This design was run with modified .lib files in place of the original ASAP7 PDK's. Gate delays, capacitances and power were changed (see the excerpt below), so these are not the results of the original ASAP7. The PDK's .lef, .gds and wire RC files are unchanged.

`src/rtl/esm_pkg.sv`:
```
// Shared definitions for the ESM fetch feeder: opcodes, FIFO entry type and the
// RegWrite/ALUSrc decode helper.
package esm_pkg;

    localparam int unsigned INSTR_W = 32;

    localparam logic [6:0] OP_R     = 7'b0110011;
    localparam logic [6:0] OP_IMM   = 7'b0010011;
    localparam logic [6:0] OP_LOAD  = 7'b0000011;
    localparam logic [6:0] OP_STORE = 7'b0100011;
    localparam logic [6:0] OP_LUI   = 7'b0110111;
    localparam logic [6:0] OP_AUIPC = 7'b0010111;
    localparam logic [6:0] OP_JAL   = 7'b1101111;
    localparam logic [6:0] OP_JALR  = 7'b1100111;

    localparam logic [INSTR_W-1:0] NOP_WORD = '0;

    // Only the raw word is buffered; flags are decoded when the entry is popped.
    typedef struct packed {
        logic [INSTR_W-1:0] instr;
    } fetch_entry_t;

    typedef struct packed {
        logic reg_write;
        logic alu_src;
    } dec_flags_t;

    function automatic dec_flags_t decode(input logic [6:0] opcode);
        dec_flags_t f;
        f = '0;
        case (opcode)
            OP_R, OP_JAL: begin
                f.reg_write = 1'b1;
            end
            OP_IMM, OP_LOAD, OP_LUI, OP_AUIPC, OP_JALR: begin
                f.reg_write = 1'b1;
                f.alu_src   = 1'b1;
            end
            OP_STORE: begin
                f.alu_src = 1'b1;
            end
            default: begin
                f = '0;
            end
        endcase
        return f;
    endfunction

endpackage

```
`src/rtl/esm_fetch_fifo.sv`:
```
// Prefetch FIFO for the fetch feeder: synchronous push/pop/clear, async reset,
// simultaneous push and pop allowed even when full.
module esm_fetch_fifo
    import esm_pkg::*;
#(
    parameter int unsigned FIFO_DEPTH = 4,
    localparam int unsigned PTR_W = $clog2(FIFO_DEPTH),
    localparam int unsigned CNT_W = PTR_W + 1
) (
    input  logic             clk,
    input  logic             rst,
    input  logic             push,
    input  logic             pop,
    input  logic             clear,
    input  fetch_entry_t     wdata,
    output fetch_entry_t     rdata,
    output logic [CNT_W-1:0] count,
    output logic             empty,
    output logic             full
);

    logic [PTR_W-1:0] wr_ptr_q;
    logic [PTR_W-1:0] rd_ptr_q;
    logic [CNT_W-1:0] count_q;
    fetch_entry_t     mem_q [FIFO_DEPTH];

    logic do_push;
    logic do_pop;

    assign empty   = (count_q == '0);
    assign full    = (count_q == CNT_W'(FIFO_DEPTH));
    assign count   = count_q;
    assign rdata   = mem_q[rd_ptr_q];
    assign do_pop  = pop && !empty;
    // A pop in the same cycle frees the slot the push is about to use.
    assign do_push = push && (!full || do_pop);

    always_ff @(posedge clk or posedge rst) begin
        if (rst) begin
            wr_ptr_q <= '0;
            rd_ptr_q <= '0;
            count_q  <= '0;
        end else if (clear) begin
            wr_ptr_q <= '0;
            rd_ptr_q <= '0;
            count_q  <= '0;
        end else begin
            if (do_push) begin
                wr_ptr_q <= wr_ptr_q + PTR_W'(1);
            end
            if (do_pop) begin
                rd_ptr_q <= rd_ptr_q + PTR_W'(1);
            end
            count_q <= count_q + CNT_W'(do_push) - CNT_W'(do_pop);
        end
    end

    always_ff @(posedge clk) begin
        if (do_push && !clear) begin
            mem_q[wr_ptr_q] <= wdata;
        end
    end

endmodule

```
`src/rtl/esm_fetch_feeder.sv`:
```
// Instruction fetch stage feeding ESM: credit-limited in-order fetch, prefetch FIFO,
// registered Instr_out/RegWrite/ALUSrc. ESM_FETCH_PERF_EN adds a bubble counter.
module esm_fetch_feeder
    import esm_pkg::*;
#(
    parameter int unsigned       Instruction_word_size = INSTR_W,
    parameter int unsigned       FIFO_DEPTH            = 4,
    parameter int unsigned       ADDR_W                = 32,
    parameter logic [ADDR_W-1:0] RESET_PC              = '0
) (
    input  logic                             clk,
    input  logic                             rst,
    output logic                             imem_req,
    output logic [ADDR_W-1:0]                imem_addr,
    input  logic                             imem_valid,
    input  logic [Instruction_word_size-1:0] imem_rdata,
    input  logic                             stall,
    input  logic                             flush,
    input  logic [ADDR_W-1:0]                flush_pc,
    output logic [Instruction_word_size-1:0] Instr_out,
    output logic                             RegWrite,
    output logic                             ALUSrc
`ifdef ESM_FETCH_PERF_EN
    ,
    output logic [31:0]                      bubble_cnt
`endif
);

    localparam int unsigned CNT_W = $clog2(FIFO_DEPTH) + 1;

    logic [ADDR_W-1:0] pc_q, pc_d;
    logic [CNT_W-1:0]  outst_q, outst_d;
    logic [CNT_W-1:0]  drop_q, drop_d;

    logic [Instruction_word_size-1:0] instr_q;
    logic                             reg_write_q;
    logic                             alu_src_q;

    logic             fifo_push;
    logic             fifo_pop;
    logic             fifo_empty;
    logic             fifo_full;
    logic [CNT_W-1:0] fifo_count;
    fetch_entry_t     fifo_wdata;
    fetch_entry_t     fifo_rdata;

    logic                             resp;
    logic                             credit_ok;
    logic [Instruction_word_size-1:0] head_instr;
    dec_flags_t                       head_flags;

    esm_fetch_fifo #(
        .FIFO_DEPTH (FIFO_DEPTH)
    ) u_fifo (
        .clk   (clk),
        .rst   (rst),
        .push  (fifo_push),
        .pop   (fifo_pop),
        .clear (flush),
        .wdata (fifo_wdata),
        .rdata (fifo_rdata),
        .count (fifo_count),
        .empty (fifo_empty),
        .full  (fifo_full)
    );

    // A response with nothing outstanding can only be a stray from before a reset.
    assign resp      = imem_valid && (outst_q != '0);
    assign credit_ok = ({1'b0, fifo_count} + {1'b0, outst_q}) < (CNT_W + 1)'(FIFO_DEPTH);
    assign imem_req  = !rst && !flush && credit_ok;
    assign imem_addr = pc_q;

    assign fifo_wdata.instr = INSTR_W'(imem_rdata);
    assign head_instr       = Instruction_word_size'(fifo_rdata.instr);
    assign head_flags       = decode(head_instr[6:0]);

    always_comb begin
        pc_d      = pc_q;
        outst_d   = outst_q;
        drop_d    = drop_q;
        fifo_push = 1'b0;
        fifo_pop  = 1'b0;
        if (flush) begin
            pc_d    = flush_pc;
            outst_d = outst_q - CNT_W'(resp);
            // Everything still in flight after this cycle belongs to the old stream.
            drop_d  = outst_d;
        end else begin
            if (imem_req) begin
                pc_d = pc_q + ADDR_W'(4);
            end
            outst_d = outst_q + CNT_W'(imem_req) - CNT_W'(resp);
            if (resp) begin
                if (drop_q != '0) begin
                    drop_d = drop_q - CNT_W'(1);
                end else begin
                    fifo_push = 1'b1;
                end
            end
            fifo_pop = !stall && !fifo_empty;
        end
    end

    always_ff @(posedge clk or posedge rst) begin
        if (rst) begin
            pc_q    <= RESET_PC;
            outst_q <= '0;
            drop_q  <= '0;
        end else begin
            pc_q    <= pc_d;
            outst_q <= outst_d;
            drop_q  <= drop_d;
        end
    end

    always_ff @(posedge clk or posedge rst) begin
        if (rst) begin
            instr_q     <= '0;
            reg_write_q <= 1'b0;
            alu_src_q   <= 1'b0;
        end else if (flush) begin
            instr_q     <= '0;
            reg_write_q <= 1'b0;
            alu_src_q   <= 1'b0;
        end else if (!stall) begin
            if (!fifo_empty) begin
                instr_q     <= head_instr;
                reg_write_q <= head_flags.reg_write;
                alu_src_q   <= head_flags.alu_src;
            end else begin
                instr_q     <= Instruction_word_size'(NOP_WORD);
                reg_write_q <= 1'b0;
                alu_src_q   <= 1'b0;
            end
        end
    end

    assign Instr_out = instr_q;
    assign RegWrite  = reg_write_q;
    assign ALUSrc    = alu_src_q;

`ifdef ESM_FETCH_PERF_EN
    logic [31:0] bubble_q;

    always_ff @(posedge clk or posedge rst) begin
        if (rst) begin
            bubble_q <= '0;
        end else if (!stall && !flush && fifo_empty && (bubble_q != 32'hFFFF_FFFF)) begin
            bubble_q <= bubble_q + 32'd1;
        end
    end

    assign bubble_cnt = bubble_q;
`endif

`ifndef SYNTHESIS
    // The credit rule must make a push into a full FIFO without a pop impossible.
    fifo_no_overflow: assert property (@(posedge clk) disable iff (rst)
        !(fifo_push && !flush && fifo_full && !fifo_pop));
`endif

endmodule

```
`config.mk`:
```
export PLATFORM = asap7
export DESIGN_NAME = esm_fetch_feeder
export DESIGN_NICKNAME = d
export VERILOG_FILES = /design/src/rtl/esm_pkg.sv /design/src/rtl/esm_fetch_fifo.sv /design/src/rtl/esm_fetch_feeder.sv
export SDC_FILE = /design/constraint.sdc
export NUM_CORES = 1
export LEC_CHECK = 0
export BUFFER_PORTS_ARGS = -buffer_cell BUFx2_ASAP7_75t_R
export CORE_MARGIN = 1
export CORE_UTILIZATION = 53
export CORNER = TC
export CTS_BUF_LIST = BUFx16f_ASAP7_75t_R
export DETAILED_ROUTE_END_ITERATION = 8
export PLACE_DENSITY_LB_ADDON = 0.08
export REMOVE_ABC_BUFFERS = 1
export SLEW_MARGIN = 20
export SYNTH_ARGS = -nofsm -noshare
export SYNTH_HDL_FRONTEND = slang
export SYNTH_SLANG_ARGS = --single-unit
export TC_NLDM_LIB_FILES = /design/modified/asap7sc7p5t_AO_RVT_TT_nldm_211120.lib /design/modified/asap7sc7p5t_INVBUF_RVT_TT_nldm_220122.lib /design/modified/asap7sc7p5t_OA_RVT_TT_nldm_211120.lib /design/modified/asap7sc7p5t_SIMPLE_RVT_TT_nldm_211120.lib /design/modified/asap7sc7p5t_SEQ_RVT_TT_nldm_220123.lib
```
`constraint.sdc`:
```
# times in ps, capacitances in fF
create_clock -name clk -period 540 [get_ports clk]
set_clock_uncertainty 20 [all_clocks]
set_input_delay 108 -clock clk [delete_from_list [all_inputs] [get_ports clk]]
set_output_delay 108 -clock clk [all_outputs]
set_load 5 [all_outputs]
```
`asap7_excerpts/config.mk`:
```
# From asap7/config.mk (excerpt)
# The design's config.mk overrides what is set with ?=.
export DONT_USE_CELLS          = *x1p*_ASAP7* *xp*_ASAP7*
export DONT_USE_CELLS          += SDF* ICG*
export IO_PLACER_H             ?= M4
export IO_PLACER_V             ?= M5
export MIN_ROUTING_LAYER       ?= M2
export MIN_CLK_ROUTING_LAYER   ?= M4
export MAX_ROUTING_LAYER       ?= M7
```
`asap7_excerpts/tech.lef`:
```
# From asap7/lef/asap7_tech_1x_201209.lef (excerpt)
LAYER M1
  TYPE ROUTING ;
  DIRECTION VERTICAL ;
  PITCH 0.036 ;
  WIDTH 0.018 ;
END M1
LAYER M2
  TYPE ROUTING ;
  DIRECTION HORIZONTAL ;
  WIDTH 0.018 ;
  PITCH 0.045 0.036 ;
END M2
LAYER M3
  TYPE ROUTING ;
  DIRECTION VERTICAL ;
  PITCH 0.036 ;
  WIDTH 0.018 ;
END M3
LAYER M4
  TYPE ROUTING ;
  DIRECTION HORIZONTAL ;
  PITCH 0.048 ;
  WIDTH 0.024 ;
END M4
LAYER M5
  TYPE ROUTING ;
  DIRECTION VERTICAL ;
  PITCH 0.048 ;
  WIDTH 0.024 ;
END M5
LAYER M6
  TYPE ROUTING ;
  DIRECTION HORIZONTAL ;
  PITCH 0.064 ;
  WIDTH 0.032 ;
END M6
LAYER M7
  TYPE ROUTING ;
  DIRECTION VERTICAL ;
  PITCH 0.064 ;
  WIDTH 0.032 ;
  TYPE ROUTING ;
  DIRECTION VERTICAL ;
END M7
# From asap7/lef/asap7sc7p5t_28_R_1x_220121a.lef (excerpt)
SITE asap7sc7p5t
  CLASS CORE ;
  SIZE 0.054 BY 0.270 ;
END asap7sc7p5t
```
`asap7_excerpts/setRC.tcl`:
```
# From asap7/setRC.tcl (excerpt)
# Resistance in kohm and capacitance in fF, per um of wire. Final timing uses extracted values instead.
set_layer_rc -layer M2 -resistance 4.62311E-02 -capacitance 1.84542E-01
set_layer_rc -layer M3 -resistance 3.63251E-02 -capacitance 1.53955E-01
set_layer_rc -layer M4 -resistance 2.03083E-02 -capacitance 1.89434E-01
set_layer_rc -layer M5 -resistance 1.93005E-02 -capacitance 1.71593E-01
set_layer_rc -layer M6 -resistance 1.18619E-02 -capacitance 1.76146E-01
set_layer_rc -layer M7 -resistance 1.25311E-02 -capacitance 1.47030E-01
set_wire_rc -signal -resistance 3.23151E-02 -capacitance 1.73323E-01
set_wire_rc -clock -resistance 5.13971E-02 -capacitance 1.44549E-01
```
`asap7_excerpts/modified/cells.lib`:
```
/* modified .lib: these are not the original PDK's values */
/* An excerpt, not the whole library; the values are the modified ones that the flow read. It holds,
   for a selection of cell families, the type with the most instances after synthesis of run 1. It
   also covers part of the worst setup path after layout of run 1. Delay tables are given for some
   arcs of that path, cut to the rows and columns near its slews and loads. The other tables are
   samples, cut to their first index points. Units and nominal conditions, the same in each file,
   are given once. Other cells, attributes and tables are omitted. */
/* /design/modified/asap7sc7p5t_AO_RVT_TT_nldm_211120.lib (modified) */
library (asap7sc7p5t_AO_RVT_TT_nldm_211120) {
  delay_model : table_lookup;
  capacitive_load_unit (1,ff);
  leakage_power_unit : "1pW";
  time_unit : "1ps";
  voltage_unit : "1V";
  nom_voltage : 0.7;
  lu_table_template (delay_template_7x7_x1) {
    variable_1 : input_net_transition;
    variable_2 : total_output_net_capacitance;
  }
  cell (AO21x1_ASAP7_75t_R) {
    area : 0.08748;
    leakage_power () {
      value : 282.706;
    }
    pin (Y) {
      direction : output;
      function : "(A1 * A2) + (B)";
      timing () {
        related_pin : "A1";
        timing_sense : positive_unate;
        timing_type : combinational;
        cell_fall (delay_template_7x7_x1) {
          index_1 ("10, 20");
          index_2 ("0.72, 1.44");
          values ( \
            "31.3294, 35.8311", \
            "36.1524, 40.6367" \
          );
        }
      }
      timing () {
        related_pin : "A2";
        timing_sense : positive_unate;
        timing_type : combinational;
        cell_fall (delay_template_7x7_x1) {
          index_1 ("10, 20, 40");
          index_2 ("0.72, 1.44");
          values ( \
            "30.0749, 34.5447", \
            "34.5411, 38.9986", \
            "41.8486, 46.4975" \
          );
        }
      }
    }
    pin (A1) {
      direction : input;
      capacitance : 0.483742;
    }
    pin (A2) {
      direction : input;
      capacitance : 0.495917;
    }
    pin (B) {
      direction : input;
      capacitance : 0.496541;
    }
  }
}
/* /design/modified/asap7sc7p5t_INVBUF_RVT_TT_nldm_220122.lib (modified) */
library (asap7sc7p5t_INVBUF_RVT_TT_nldm_211120) {
  lu_table_template (delay_template_7x7_x1) {
    variable_1 : input_net_transition;
    variable_2 : total_output_net_capacitance;
  }
  cell (BUFx2_ASAP7_75t_R) {
    area : 0.0729;
    leakage_power () {
      value : 219.646;
    }
    pin (Y) {
      direction : output;
      function : "A";
    }
    pin (A) {
      direction : input;
      capacitance : 0.491537;
    }
  }
  cell (BUFx3_ASAP7_75t_R) {
    area : 0.08748;
    pin (Y) {
      direction : output;
      function : "A";
      timing () {
        related_pin : "A";
        timing_sense : positive_unate;
        timing_type : combinational;
        cell_fall (delay_template_7x7_x1) {
          index_1 ("40, 80");
          index_2 ("2.88, 5.76");
          values ( \
            "37.8914, 42.6782", \
            "48.7414, 53.8074" \
          );
        }
      }
    }
    pin (A) {
      direction : input;
      capacitance : 0.579223;
    }
  }
  cell (INVx1_ASAP7_75t_R) {
    area : 0.04374;
    leakage_power () {
      value : 120.735;
    }
    pin (Y) {
      direction : output;
      function : "!A";
      timing () {
        related_pin : "A";
        timing_sense : negative_unate;
        timing_type : combinational;
        cell_rise (delay_template_7x7_x1) {
          index_1 ("5, 10, 20");
          index_2 ("0.72, 1.44");
          values ( \
            "12.2947, 17.5174", \
            "15.4849, 20.6763", \
            "20.6359, 27.1781" \
          );
        }
      }
    }
    pin (A) {
      direction : input;
      capacitance : 0.650924;
    }
  }
}
/* /design/modified/asap7sc7p5t_OA_RVT_TT_nldm_211120.lib (modified) */
library (asap7sc7p5t_OA_RVT_TT_nldm_211120) {
  lu_table_template (delay_template_7x7_x1) {
    variable_1 : input_net_transition;
    variable_2 : total_output_net_capacitance;
  }
  power_lut_template (power_template_7x7_x1) {
    variable_1 : input_transition_time;
    variable_2 : total_output_net_capacitance;
  }
  cell (OA21x2_ASAP7_75t_R) {
    area : 0.10206;
    leakage_power () {
      value : 247.173;
    }
    pin (Y) {
      direction : output;
      function : "(A1 * B) + (A2 * B)";
      timing () {
        related_pin : "A1";
        timing_sense : positive_unate;
        timing_type : combinational;
        cell_rise (delay_template_7x7_x1) {
          index_1 ("5, 10, 20");
          index_2 ("1.44, 2.88, 5.76");
          values ( \
            "28.6075, 33.6093, 42.2907", \
            "30.6702, 35.6686, 44.3393", \
            "35.1598, 40.0823, 48.7682" \
          );
        }
      }
      internal_power () {
        related_pin : "B";
        when : "(!A1 * A2)";
        rise_power (power_template_7x7_x1) {
          index_1 ("5, 10");
          index_2 ("1.44, 2.88");
          values ( \
            "0.113277, 0.118751", \
            "0.110862, 0.116171" \
          );
        }
      }
    }
    pin (A1) {
      direction : input;
      capacitance : 0.443747;
    }
    pin (A2) {
      direction : input;
      capacitance : 0.467913;
    }
    pin (B) {
      direction : input;
      capacitance : 0.458123;
    }
  }
}
/* /design/modified/asap7sc7p5t_SIMPLE_RVT_TT_nldm_211120.lib (modified) */
library (asap7sc7p5t_SIMPLE_RVT_TT_nldm_211120) {
  lu_table_template (delay_template_7x7_x1) {
    variable_1 : input_net_transition;
    variable_2 : total_output_net_capacitance;
  }
  power_lut_template (power_template_7x7_x1) {
    variable_1 : input_transition_time;
    variable_2 : total_output_net_capacitance;
  }
  cell (AND2x2_ASAP7_75t_R) {
    area : 0.08748;
    leakage_power () {
      value : 260.628;
    }
    pin (Y) {
      direction : output;
      function : "(A * B)";
      timing () {
        related_pin : "A";
        timing_sense : positive_unate;
        timing_type : combinational;
        cell_rise (delay_template_7x7_x1) {
          index_1 ("5, 10, 20");
          index_2 ("1.44, 2.88, 5.76");
          values ( \
            "21.78, 25.7962, 32.774", \
            "23.1376, 27.1417, 34.1464", \
            "25.7251, 29.7224, 36.7091" \
          );
        }
      }
    }
    pin (A) {
      direction : input;
      capacitance : 0.386661;
    }
    pin (B) {
      direction : input;
      capacitance : 0.421058;
    }
  }
  cell (FAx1_ASAP7_75t_R) {
    area : 0.20412;
    leakage_power () {
      value : 367.087;
    }
    pin (CON) {
      direction : output;
      function : "(!A * !B) + (!A * !CI) + (!B * !CI)";
      timing () {
        related_pin : "A";
        timing_sense : negative_unate;
        timing_type : combinational;
        cell_rise (delay_template_7x7_x1) {
          index_1 ("5, 10");
          index_2 ("0.72, 1.44");
          values ( \
            "30.3097, 39.2009", \
            "32.8344, 41.8105" \
          );
        }
      }
    }
    pin (SN) {
      direction : output;
      function : "(A * B * !CI) + (A * !B * CI) + (!A * B * CI) + (!A * !B * !CI)";
    }
    pin (A) {
      direction : input;
      capacitance : 1.66253;
    }
    pin (B) {
      direction : input;
      capacitance : 1.81701;
    }
    pin (CI) {
      direction : input;
      capacitance : 1.35996;
    }
  }
  cell (NAND2x1_ASAP7_75t_R) {
    area : 0.08748;
    leakage_power () {
      value : 229.913;
    }
    pin (Y) {
      direction : output;
      function : "(!A) + (!B)";
      timing () {
        related_pin : "A";
        timing_sense : negative_unate;
        timing_type : combinational;
        cell_rise (delay_template_7x7_x1) {
          index_1 ("5, 10, 20");
          index_2 ("0.72, 1.44, 2.88");
          values ( \
            "16.8109, 21.6129, 30.9789", \
            "19.5899, 24.5495, 33.8842", \
            "25.5161, 30.3823, 39.8327" \
          );
        }
      }
      internal_power () {
        related_pin : "B";
        rise_power (power_template_7x7_x1) {
          index_1 ("5, 10");
          index_2 ("0.72, 1.44, 2.88");
          values ( \
            "0.145421, 0.151206, 0.155891", \
            "0.1397, 0.144233, 0.149475" \
          );
        }
      }
    }
    pin (A) {
      direction : input;
      capacitance : 0.792146;
    }
    pin (B) {
      direction : input;
      capacitance : 0.792265;
    }
  }
  cell (NOR2x1_ASAP7_75t_R) {
    area : 0.08748;
    leakage_power () {
      value : 164.126;
    }
    pin (Y) {
      direction : output;
      function : "(!A * !B)";
      timing () {
        related_pin : "A";
        timing_sense : negative_unate;
        timing_type : combinational;
        cell_rise (delay_template_7x7_x1) {
          index_1 ("5, 10, 20");
          index_2 ("0.72, 1.44, 2.88");
          values ( \
            "8.9263, 11.6247, 16.9406", \
            "10.3724, 13.0921, 18.4357", \
            "12.6685, 15.6948, 21.067" \
          );
        }
      }
    }
    pin (A) {
      direction : input;
      capacitance : 0.781061;
    }
    pin (B) {
      direction : input;
      capacitance : 0.7934;
    }
  }
  cell (OR2x2_ASAP7_75t_R) {
    area : 0.08748;
    leakage_power () {
      value : 220.773;
    }
    pin (Y) {
      direction : output;
      function : "(A) + (B)";
      timing () {
        related_pin : "B";
        timing_sense : positive_unate;
        timing_type : combinational;
        cell_fall (delay_template_7x7_x1) {
          index_1 ("10, 20, 40");
          index_2 ("1.44, 2.88");
          values ( \
            "42.6547, 48.7148", \
            "48.3594, 54.4206", \
            "58.881, 65.0332" \
          );
        }
      }
    }
    pin (A) {
      direction : input;
      capacitance : 0.557389;
    }
    pin (B) {
      direction : input;
      capacitance : 0.57284;
    }
  }
  cell (OR3x2_ASAP7_75t_R) {
    area : 0.10206;
    pin (Y) {
      direction : output;
      function : "(A) + (B) + (C)";
      timing () {
        related_pin : "B";
        timing_sense : positive_unate;
        timing_type : combinational;
        cell_fall (delay_template_7x7_x1) {
          index_1 ("20, 40, 80");
          index_2 ("1.44, 2.88");
          values ( \
            "66.8947, 74.243", \
            "75.5498, 82.8245", \
            "89.8528, 97.5036" \
          );
        }
      }
    }
    pin (A) {
      direction : input;
      capacitance : 0.650606;
    }
    pin (B) {
      direction : input;
      capacitance : 0.606223;
    }
    pin (C) {
      direction : input;
      capacitance : 0.638517;
    }
  }
  cell (OR4x2_ASAP7_75t_R) {
    area : 0.11664;
    pin (Y) {
      direction : output;
      function : "(A) + (B) + (C) + (D)";
      timing () {
        related_pin : "D";
        timing_sense : positive_unate;
        timing_type : combinational;
        cell_fall (delay_template_7x7_x1) {
          index_1 ("10, 20, 40, 80");
          index_2 ("1.44, 2.88, 5.76");
          values ( \
            "82.2776, 90.6267, 103.742", \
            "85.5728, 93.8955, 107.036", \
            "91.5244, 99.8687, 112.965", \
            "101.422, 109.924, 123.244" \
          );
        }
      }
    }
    pin (A) {
      direction : input;
      capacitance : 0.653677;
    }
    pin (B) {
      direction : input;
      capacitance : 0.606735;
    }
    pin (C) {
      direction : input;
      capacitance : 0.603156;
    }
    pin (D) {
      direction : input;
      capacitance : 0.622312;
    }
  }
  cell (TIEHIx1_ASAP7_75t_R) {
    area : 0.04374;
    leakage_power () {
      value : 2.4376;
    }
    pin (H) {
      direction : output;
      function : "1";
    }
  }
  cell (XNOR2x2_ASAP7_75t_R) {
    area : 0.16038;
    leakage_power () {
      value : 319.325;
    }
    pin (Y) {
      direction : output;
      function : "(A * B) + (!A * !B)";
      timing () {
        related_pin : "A";
        timing_sense : positive_unate;
        timing_type : combinational;
        when : "B";
        cell_rise (delay_template_7x7_x1) {
          index_1 ("5, 10, 20");
          index_2 ("1.44, 2.88, 5.76");
          values ( \
            "38.4319, 44.9178, 56.0562", \
            "40.4582, 46.9433, 58.0839", \
            "44.4037, 50.8673, 61.9664" \
          );
        }
      }
    }
    pin (A) {
      direction : input;
      capacitance : 0.972655;
    }
    pin (B) {
      direction : input;
      capacitance : 0.940348;
    }
  }
}
/* /design/modified/asap7sc7p5t_SEQ_RVT_TT_nldm_220123.lib (modified) */
library (asap7sc7p5t_SEQ_RVT_TT_nldm_220123) {
  lu_table_template (delay_template_7x7) {
    variable_1 : input_net_transition;
    variable_2 : total_output_net_capacitance;
  }
  power_lut_template (passive_power_template_7x1) {
    variable_1 : input_transition_time;
  }
  cell (DFFASRHQNx1_ASAP7_75t_R) {
    area : 0.37908;
    pin (QN) {
      direction : output;
      function : "IQN";
      timing () {
        related_pin : "CLK";
        timing_sense : non_unate;
        timing_type : rising_edge;
        cell_fall (delay_template_7x7) {
          index_1 ("5, 10, 20");
          index_2 ("0.72, 1.44");
          values ( \
            "71.6733, 79.6422", \
            "74.0181, 82.0053", \
            "78.6177, 86.6072" \
          );
        }
      }
    }
    pin (CLK) {
      direction : input;
      capacitance : 0.435125;
    }
    pin (D) {
      direction : input;
      capacitance : 0.527978;
    }
    pin (RESETN) {
      direction : input;
      capacitance : 0.695403;
    }
    pin (SETN) {
      direction : input;
      capacitance : 1.01468;
    }
    ff (IQN,IQNN) {
      clear : "!SETN";
      clocked_on : "CLK";
      next_state : "!D";
      preset : "!RESETN";
    }
  }
  cell (DFFHQNx1_ASAP7_75t_R) {
    area : 0.2916;
    leakage_power () {
      value : 581.235;
    }
    pin (QN) {
      direction : output;
      function : "IQN";
    }
    pin (CLK) {
      direction : input;
      capacitance : 0.446252;
      internal_power () {
        when : "(!D * !QN)";
        fall_power (passive_power_template_7x1) {
          index_1 ("5, 10, 20");
          values ( \
            "0.367256, 0.365059, 0.361284" \
          );
        }
      }
    }
    pin (D) {
      direction : input;
      capacitance : 0.525293;
    }
    ff (IQN,IQNN) {
      clocked_on : "CLK";
      next_state : "!D";
    }
  }
}
```
# results with the modified .lib
# The excerpt's cells in the synthesized netlist of run 1

Instances and area:

| cell type                     | count | area (um^2) |
|---|---|---|
| NAND2x1                       | 138   | 12.072 |
| DFFHQNx1                      | 128   | 37.325 |
| INVx1                         | 126   | 5.511 |
| OA21x2                        | 111   | 11.329 |
| BUFx2                         | 111   | 8.092 |
| AO21x1                        | 109   | 9.535 |
| DFFASRHQNx1                   | 79    | 29.947 |
| NOR2x1                        | 51    | 4.461 |
| OR2x2                         | 38    | 3.324 |
| AND2x2                        | 16    | 1.400 |
| XNOR2x2                       | 9     | 1.443 |
| OR4x2                         | 3     | 0.350 |
| FAx1                          | 2     | 0.408 |
| OR3x2                         | 1     | 0.102 |
| TIEHIx1                       | 1     | 0.044 |
| types not in the excerpt (20) | 178   | 20.325 |
| all cells                     | 1101  | 145.669 |

# Cell delays on the worst setup path of the routed design of run 1

With extracted wires. A load is pins plus wire; the timer also models wire resistance, so a delay can differ from the table's value at that load.

Path type: register -> register
Clock arrival at the launching flip-flop: 81.6 ps

Arc by arc:

| cell type   | pins      | edge in and out | wire delay to the input (ps) | input slew (ps) | fanout | output load (fF) | cell delay (ps) | arrival at the output (ps) |
|---|---|---|---|---|---|---|---|---|
| DFFASRHQNx1 | CLK to QN | rise to fall    | 0.0                          | 17.8            | 2      | 1.37             | 84.8            | 166.4 |
| OR3x2       | B to Y    | fall to fall    | 0.1                          | 36.8            | 2      | 1.40             | 74.0            | 240.4 |
| OR4x2       | D to Y    | fall to fall    | 0.1                          | 25.1            | 4      | 4.13             | 100.7           | 341.2 |
| BUFx3       | A to Y    | fall to fall    | 0.9                          | 50.1            | 6      | 4.23             | 42.8            | 384.9 |
| OR4x2       | D to Y    | fall to fall    | 0.3                          | 19.6            | 3      | 2.22             | 89.9            | 475.1 |
| OR2x2       | B to Y    | fall to fall    | 0.1                          | 36.0            | 1      | 0.51             | 52.8            | 528.0 |
| AO21x1      | A1 to Y   | fall to fall    | 0.0                          | 15.5            | 1      | 0.60             | 33.2            | 561.3 |
| AO21x1      | A2 to Y   | fall to fall    | 0.0                          | 15.1            | 1      | 1.25             | 35.6            | 596.9 |

Data arrival time: 597.1 ps
Data required time: 591.5 ps
Path slack: -5.6 ps

# results with the modified .lib
==> Implementation_results.wiki, run 1 <==
{| class="wikitable"
! Metric !! Value
|-
| Number of stages on the worst hold path || 2
|-
| Placeable Area || around 270 um2
|-
| Wl on M2 || 1.18 mm
|-
| First-pass GRT wire length || 4.58 mm
|-
| Number of instances in the synthesized netlist || ~1,100
|-
| Root Driver || BUFx16f_ASAP7_75t_R
|-
| Fin crit share || 101%
|-
| DR vias || approximately 10,000
|-
| Maximum single-stage delay on the critical path || approximately 100 ps
|-
| First-pass iteration count of the detailed router || 4
|-
| Average footprint of a synthesized cell || between 0.1 and 0.15 um2
|-
| Die extent in x || ~19 um
|-
| Detailed Place HPWL || between 1.5 and 2 mm
|-
| Clock transition at path regs || a little under 20 ps
|-
| Count of routing violations after the opening detailed-route iteration || around 240
|-
| Hold crit path type || in -> reg
|-
| Layout filler cell count || around 1,500
|-
| NumNets Final || between 1,000 and 1,500
|-
| Mean routed wirelength per cell || roughly 2.1 um
|-
| Number of global-route vias before repair || about 9,200
|-
| Arrival time at the worst endpoint || around 600 ps
|-
| Starting Density || between 50% and 60%
|-
| Number of endpoints with negative hold slack in the final report || 0
|-
| RSZ-0062 raised after global routing || yes
|-
| M3 routed WL || 1.37 mm
|-
| Routability cong. || 0.540
|-
| Number of library cell types mapped by synthesis || 35
|-
| M4 WL || 287 um
|-
| Reg area || just under 70 um2
|-
| Startpoint of the worst hold path || imem_rdata[10]
|-
| Number of ports placed on the die boundary || around 140
|-
| Clock sink count || slightly above 200
|-
| Category of cells accounting for the largest share of critical-path delay || simple AND/OR/NAND/NOR gates
|-
| Measured slew at the worst slew-check pin || 163 ps
|-
| Violations in the final reports || negative setup slack
|-
| Area of combinational cells with multiple inputs || roughly 65 um2
|-
| Clock insertion delay at the later pin of the skew report || ~80 ps
|-
| Count of nets left with antenna violations after detail routing || 0
|-
| PnR worst setup slack || -5.58 ps
|-
| Synthesized area || ~150 um2
|-
| Run status || complete, but fails checks
|-
| Number of hold buffers added after CTS || 0
|-
| DRC violations left || 0
|-
| Capture point of the worst reg-to-reg path || imem_addr[14]
|-
| Maximum number of pins on one net before global-route repair || 44
|-
| Post-layout minimum cycle time || around 550 ps
|-
| PwrDens || ~7600 nW/um2
|-
| Max Slew Vio Count || 0
|-
| Achievable clock frequency || 1.83 GHz
|-
| Share of the yosys chip area belonging to registers || a little under half
|-
| Crit path buffers/inverters || 1
|-
| Total power || between 1 and 1.5 mW
|-
| Endpoint type of the worst setup path || flip-flop
|-
| Remaining Overflow, GRT || 0
|-
| Slowest cell on the critical path || OR4x2_ASAP7_75t_R
|-
| Placement Rows || 61
|-
| Deepest clock path buffer count || 3
|-
| Maximum fanout along the worst path || 6
|-
| Worst setup path start || imem_addr[3]
|-
| Fraction of layout cells with a size suffix above 1 || about a third
|-
| Worst reg2reg path depth || 7
|-
| Count of state elements after synthesis || between 200 and 250
|-
| Final Routed Wirelength || about 2.9 mm
|-
| Via/cell ratio || between 7 and 8
|-
| Cts bufs inserted || 14
|-
| Die outline area || between 300 and 400 um2
|-
| Register-to-register setup slack || -6 ps
|-
| Worst Path Required || approximately 590 ps
|-
| Rel. slew slack || around half
|-
| Leakage power summed over all cells || between 200 and 300 nW
|-
| Critical path cell sequence || OR3x2 -> OR4x2 -> BUFx3 -> OR4x2 -> OR2x2 -> AO21x1 -> AO21x1
|-
| Capture point of the worst path || imem_addr[14]
|-
| Global routing usage summed across all routing layers || 9.98%
|-
| Worst hold slack || 38.8 ps
|-
| Setup violators final || 3
|-
| Area Growth Syn to Fin || 14.8%
|-
| Worst vdd ir || around 4.5 mV
|-
| Worst flop-to-flop path startpoint || imem_addr[3]
|-
| Startpoint Class || flip-flop
|-
| Die extent in y || around 19 um
|-
| Number of port buffers || about 140
|-
| Stages on the worst setup path || 7
|-
| Clock H-tree levels || 1
|-
| Ant diodes || 0
|-
| YS warnings || 1
|-
| Crit path kind || reg -> reg
|-
| # Max-Cap Violations || 0
|-
| TritonCTS clock tree || built
|}
-- worst register-to-register path, stage by stage (launching register included) --
cell	delay, ps
DFFASRHQNx1_ASAP7_75t_R	85
OR3x2_ASAP7_75t_R	74
OR4x2_ASAP7_75t_R	101
BUFx3_ASAP7_75t_R	44
OR4x2_ASAP7_75t_R	90
OR2x2_ASAP7_75t_R	53
AO21x1_ASAP7_75t_R	33
AO21x1_ASAP7_75t_R	36
-- final cells by class --
type / instances / area share, %
Tie cell: 79 / 2.07
Multi-Input combinational cell: 656 / 38.8
Inverter: 126 / 3.41
Tap cell: 122 / 2.13
Sequential cell: 207 / 40.2
Timing Repair Buffer: 197 / 10.0
Clock inverter: 7 / 0.270
Clock buffer: 16 / 3.07
-- how the worst min path moves through the flow --
stage,to
global placement,Instr_out[3]
global route,u_fifo.mem_q[2][24]
CTS,u_fifo.mem_q[1][24]
detailed placement,Instr_out[3]
floorplan,Instr_out[3]
finish,u_fifo.mem_q[1][10]
-- state kept, by name, summed over array words and instances (netlist names) --
signal / flops
drop_q: 3
RegWrite: 1
ALUSrc: 1
Instr_out: 32
u_fifo.rd_ptr_q: 2
u_fifo.mem_q: 128
u_fifo.wr_ptr_q: 2
outst_q: 3
imem_addr: 32
u_fifo.count: 3
-- report_power, final --
group	switching, mW	internal, mW
Clock	0.159	0.179
Combinational	0.267	0.226
Sequential	0.0676	0.376
-- metal layers --
| layer | GRT usage, % | vias up | share of wire [%] |
|---|---|---|---|
| M1 | - | 3912 | - |
| M2 | 24.7 | 5553 | 41 |
| M3 | 20.2 | 578 | 47 |
| M4 | 2.01 | 77 | 9.9 |
| M5 | 1.86 | 0 | 2.3 |
| M6 | 0 | 0 | 0 |
| M7 | 0 | - | 0 |
-- synthesized netlist by cell type (all sizes together) --
| library cell | n | area, um2 |
|---|---|---|
| OAI22 | 1 | 0.146 |
| OR5 | 1 | 0.117 |
| OA21 | 111 | 11.3 |
| OR3 | 22 | 1.94 |
| AO221 | 5 | 0.729 |
| AND2 | 16 | 1.40 |
| AO32 | 48 | 5.60 |
| AO22 | 3 | 0.394 |
| AND4 | 3 | 0.306 |
| AND5 | 2 | 0.233 |
| AND3 | 8 | 0.700 |
| BUF | 111 | 8.09 |
| FA | 2 | 0.408 |
| MAJ | 2 | 0.262 |
| AOI211 | 1 | 0.175 |
| NAND2 | 138 | 12.1 |
| AOI21 | 2 | 0.233 |
| OR4 | 8 | 0.860 |
| NOR2 | 51 | 4.46 |
| DFFASRHQN | 79 | 29.9 |
| XNOR2 | 10 | 1.62 |
| DFFHQN | 128 | 37.3 |
| OR2 | 39 | 3.44 |
| AO21 | 110 | 9.64 |
| OAI21 | 30 | 3.50 |
| OA211 | 39 | 4.55 |
| INV | 126 | 5.51 |
| NOR3 | 3 | 0.481 |
| XOR2 | 1 | 0.160 |
| TIEHI | 1 | 0.0437 |
-- cells by family after synthesis --
logic type	after synthesis	share of synthesized area (%)
buffers and inverters	237	9.34
AO/OA/AOI/OAI	350	24.9
flip-flops	207	46.2
AND/OR/NAND/NOR	291	17.9
other	1	0.0300
adder cells (fa/ha/maj)	4	0.460
XOR/XNOR	11	1.22
-- placed cells by master (no fill, tap or decap), types with 39 or more instances in the layout --
cell,netlist,final
BUFx2_ASAP7_75t_R,111,134
AO32x1_ASAP7_75t_R,48,48
DFFHQNx1_ASAP7_75t_R,128,128
OA211x2_ASAP7_75t_R,39,39
OA21x2_ASAP7_75t_R,111,111
NAND2x1_ASAP7_75t_R,138,138
INVx1_ASAP7_75t_R,126,120
BUFx3_ASAP7_75t_R,0,42
AO21x1_ASAP7_75t_R,109,109
NOR2x1_ASAP7_75t_R,51,50
DFFASRHQNx1_ASAP7_75t_R,79,79
TIEHIx1_ASAP7_75t_R,1,79
-- timing repair --
| action | CTS | global route |
|---|---|---|
| setup buffers | 4 | 8 |
| setup endpoints to repair | 5 | 33 |
| pin swaps | 6 | 10 |
| cloned | 2 | 2 |
| resized for setup | 7 | 13 |
-- through the flow --
stage	instance area, um2	std cells	setup slack, ps	utilization, %	setup TNS (ps)
2_1_floorplan	141	1068	-722	-	-46685
3_5_place_dp	159	1372	-19.0	58.6	-1451
5_1_grt	167	1410	-17.5	61.4	-68.7
6_report	167	1410	-5.58	61.4	-9.61
4_1_cts	166	1400	-5.05	60.9	-16.0
3_3_place_gp	159	1372	-15.3	58.6	-1187
(Power assumes the default switching activity.)
==> run 2, diff against run 1 <==
- GPL_TIMING_DRIVEN: unset -> 0
- PLACE_DENSITY: unset -> 0.9
- PLACE_DENSITY_LB_ADDON: 0.08 -> unset
# results with the modified .lib
==> Implementation_results.wiki, run 2 (same netlist as run 1, synthesis figures left out) <==
{| class="wikitable"
! Metric !! Value
|-
| Placement Rows || 61 (unchanged)
|-
| DR vias || 11,200 (+11%)
|-
| Deepest clock path buffer count || 3 (unchanged)
|-
| Critical path cell sequence || AND3x1 -> OR3x1 -> OR4x2 -> OR3x1 -> BUFx6f -> BUFx12f -> BUFx12f -> BUFx12f -> BUFx12f -> NAND2x1 -> OA21x2
|-
| Setup TNS || -3987 ps (-3978 ps)
|-
| Post-DP Area || 163 um2 (+1.9%)
|-
| Die extent in x || 18.6 um (unchanged)
|-
| Fraction of M3 tracks used by global routing || 24.8% (+4.6 points)
|-
| Cell area after layout || 186 um2 (+11%)
|-
| Share of total power in sequential cells || 35.6% (+0.8 points)
|-
| Ant diodes || 0 (unchanged)
|-
| Worst vdd ir || 3.55 mV (-22%)
|-
| Count of routing violations after the opening detailed-route iteration || 329 (+40%)
|-
| Global routing usage summed across all routing layers || 11.6% (+1.6 points)
|-
| Remaining Overflow, GRT || 0 (unchanged)
|-
| Worst hold slack || 21.9 ps (-16.9 ps)
|-
| Max reg flops || 128 (unchanged)
|-
| Total internal power || 0.784 mW (+0.37%)
|-
| Switching fraction of total power || 40.7% (+2.1 points)
|-
| Fin crit share || 111% (+10 points)
|-
| Cell Count, Final, Fillers Out || 1,477 (+4.8%)
|-
| Maximum single-stage delay on the critical path || 109 ps (+9 ps)
|-
| Placeable Area || 272 um2 (unchanged)
|-
| Worst Path Required || 585 ps (-7 ps)
|-
| Detailed Place HPWL || 2.13 mm (+13%)
|-
| M3 routed WL || 1.88 mm (+37%)
|-
| Leading cell type in the layout, fill and taps excluded || BUFx2_ASAP7_75t_R
|-
| Routability cong. || 0.538 (-0.43%)
|-
| Number of port buffers || 135 (unchanged)
|-
| Final Routed Wirelength || 3.61 mm (+24%)
|-
| Starting Density || 53.5% (unchanged)
|-
| Maximum fanout along the worst path || 8 (+2)
|-
| Setup violators final || 104 (+101)
|-
| # Max-Cap Violations || 0 (unchanged)
|-
| Layout filler cell count || 1,011 (-32%)
|-
| Sw power || 0.540 mW (+9.4%)
|-
| PnR worst setup slack || -60.2 ps (-54.6 ps)
|-
| Leakage power summed over all cells || 366 nW (+29%)
|-
| Commonest non-fill, non-tap cells in the layout || BUFx2_ASAP7_75t_R (135), DFFHQNx1_ASAP7_75t_R (128), INVx1_ASAP7_75t_R (124)
|-
| Post-layout utilization of the core || 68.3% (+6.9 points)
|-
| Measured slew at the worst slew-check pin || 237 ps (+73.8 ps)
|-
| Arrival time at the worst endpoint || 645 ps (+48 ps)
|-
| M4 Resource Use GR || 3.94% (+1.9 points)
|-
| Placed cell count || 1,379 (+0.51%)
|-
| Rel. slew slack || 26.0% (-23 points)
|-
| Gr busiest metal || M2
|-
| Achievable clock frequency || 1.67 GHz (-9.1%)
|-
| Share of power burned in the clock network || 22.6% (-3.9 points)
|-
| Mean routed wirelength per cell || 2.44 um (+18%)
|-
| Post-layout minimum cycle time || 600 ps (+54.6 ps)
|-
| Crit path kind || reg -> reg
|-
| Wl on M2 || 1.12 mm (-5.3%)
|-
| Number of hold buffers added after CTS || 0 (unchanged)
|-
| Run status || complete, but fails checks
|-
| DRC violations left || 0 (unchanged)
|-
| Max Slew Vio Count || 0 (unchanged)
|-
| First-pass GRT wire length || 5.23 mm (+14%)
|-
| PwrDens || 7120 nW/um2 (-6.6%)
|-
| Clock H-tree levels || 1 (unchanged)
|-
| NumNets Final || 1,420 (+5.0%)
|-
| Die outline area || 345 um2 (unchanged)
|-
| RSZ-0062 raised after global routing || yes
|-
| Endpoint type of the worst setup path || flip-flop
|-
| Number of endpoints with negative hold slack in the final report || 0 (unchanged)
|-
| TritonCTS clock tree || built
|-
| Pre-CTS worst setup slack || -154 ps (-135 ps)
|-
| Clock transition at path regs || 20 ps (about the same)
|-
| Maximum number of pins on one net before global-route repair || 43 (-2.3%)
|-
| Slowest cell on the critical path || OR4x2_ASAP7_75t_R
|-
| Hold crit path type || in -> async
|-
| Cell repeated most along the worst path || BUFx12f_ASAP7_75t_R
|-
| Clock insertion delay at the later pin of the skew report || 85 ps (+3 ps)
|-
| Startpoint Class || flip-flop
|-
| Die extent in y || 18.6 um (unchanged)
|-
| Fraction of layout cells with a size suffix above 1 || 44.5% (+9.5 points)
|-
| Clock sink count || 207 (unchanged)
|-
| M2 Track Usage GR || 25.9% (+1.2 points)
|-
| Total power || 1.32 mW (+3.9%)
|-
| Number of global-route vias before repair || 10,100 (+9.0%)
|-
| Violations in the final reports || negative setup slack
|-
| Combinational power share || 41.8% (+3.1 points)
|-
| Area Growth Syn to Fin || 27.7%
|-
| Number of ports placed on the die boundary || 136 (unchanged)
|-
| Via/cell ratio || 7.57 (+5.5%)
|-
| Cts bufs inserted || 13 (-1)
|-
| First-pass iteration count of the detailed router || 4 (unchanged)
|-
| M4 WL || 537 um (+87%)
|-
| Root Driver || BUFx16f_ASAP7_75t_R
|-
| Count of nets left with antenna violations after detail routing || 0 (unchanged)
|-
| Register name with the most flops || u_fifo.mem_q
|}
==> run 2: cell types whose count changed in the layout (fill, tap and decap cells not counted), moves of 2 or more <==
cell	change
BUFx6f_ASAP7_75t_R	+28
NAND2x2_ASAP7_75t_R	+87
BUFx3_ASAP7_75t_R	+4
BUFx4_ASAP7_75t_R	-3
BUFx12f_ASAP7_75t_R	+34
INVx1_ASAP7_75t_R	+4
NAND2x1_ASAP7_75t_R	-87
INVx2_ASAP7_75t_R	-4
BUFx4f_ASAP7_75t_R	+2
==> run 2: final timing paths <==
kind,startpoint,to,slack (ps),cells past startpoint
worst max register to register,outst_q[1],u_fifo.mem_q[1][13],-60,11
worst max-delay path,outst_q[1],u_fifo.mem_q[1][13],-60,11
worst min-delay path,rst,Instr_out[11],22,2
min in group clk,imem_rdata[21],u_fifo.mem_q[1][21],37,2
worst min register to register,Instr_out[3],Instr_out[3],62,1
max in group asynchronous,rst,imem_addr[11],323,5
==> run 2: final cells by class <==
| class | count | area, um2 | area share (%) |
|---|---|---|---|
| multi-input cells | 656 | 70.0 | 37.7 |
| flip-flops and latches | 207 | 67.3 | 36.2 |
| repair buffers | 266 | 31.1 | 16.7 |
| inverters | 126 | 5.73 | 3.08 |
| clock buffers | 13 | 4.17 | 2.24 |
| well taps | 122 | 3.56 | 1.91 |
| tie cells | 79 | 3.46 | 1.86 |
| clock inverters | 8 | 0.671 | 0.361 |
==> run 2: power by group through the flow <==
stage	logic, mW	clock network [mW]	registers, mW
floorplan	0.362	0	0.459
global placement	0.441	0	0.468
detailed placement	0.469	0	0.461
CTS	0.517	0.297	0.462
global route	0.577	0.311	0.477
finish	0.553	0.299	0.472
==> run 2: layer usage <==
metal / share of wire (%) / vias to the layer above
M1: - / 4047
M2: 31 / 6114
M3: 52 / 942
M4: 15 / 81
M5: 2.0 / 0
M6: 0 / 0
M7: 0 / -
==> run 2: what timing repair did <==
item / CTS / global route
pin swaps: 17 / 13
setup buffers: 49 / 30
setup endpoints to repair: 129 / 121
gates resized for setup: 149 / 55
gates cloned: 2 / 0
==> run 2: worst max-delay path: cells and delay by family (launching register included) <==
kind / cells / cell delay (ps)
and+or+nand+nor: 5 / 295
AOI/OAI and AO/OA: 1 / 35
buffers and inverters: 5 / 124
DFF: 1 / 102
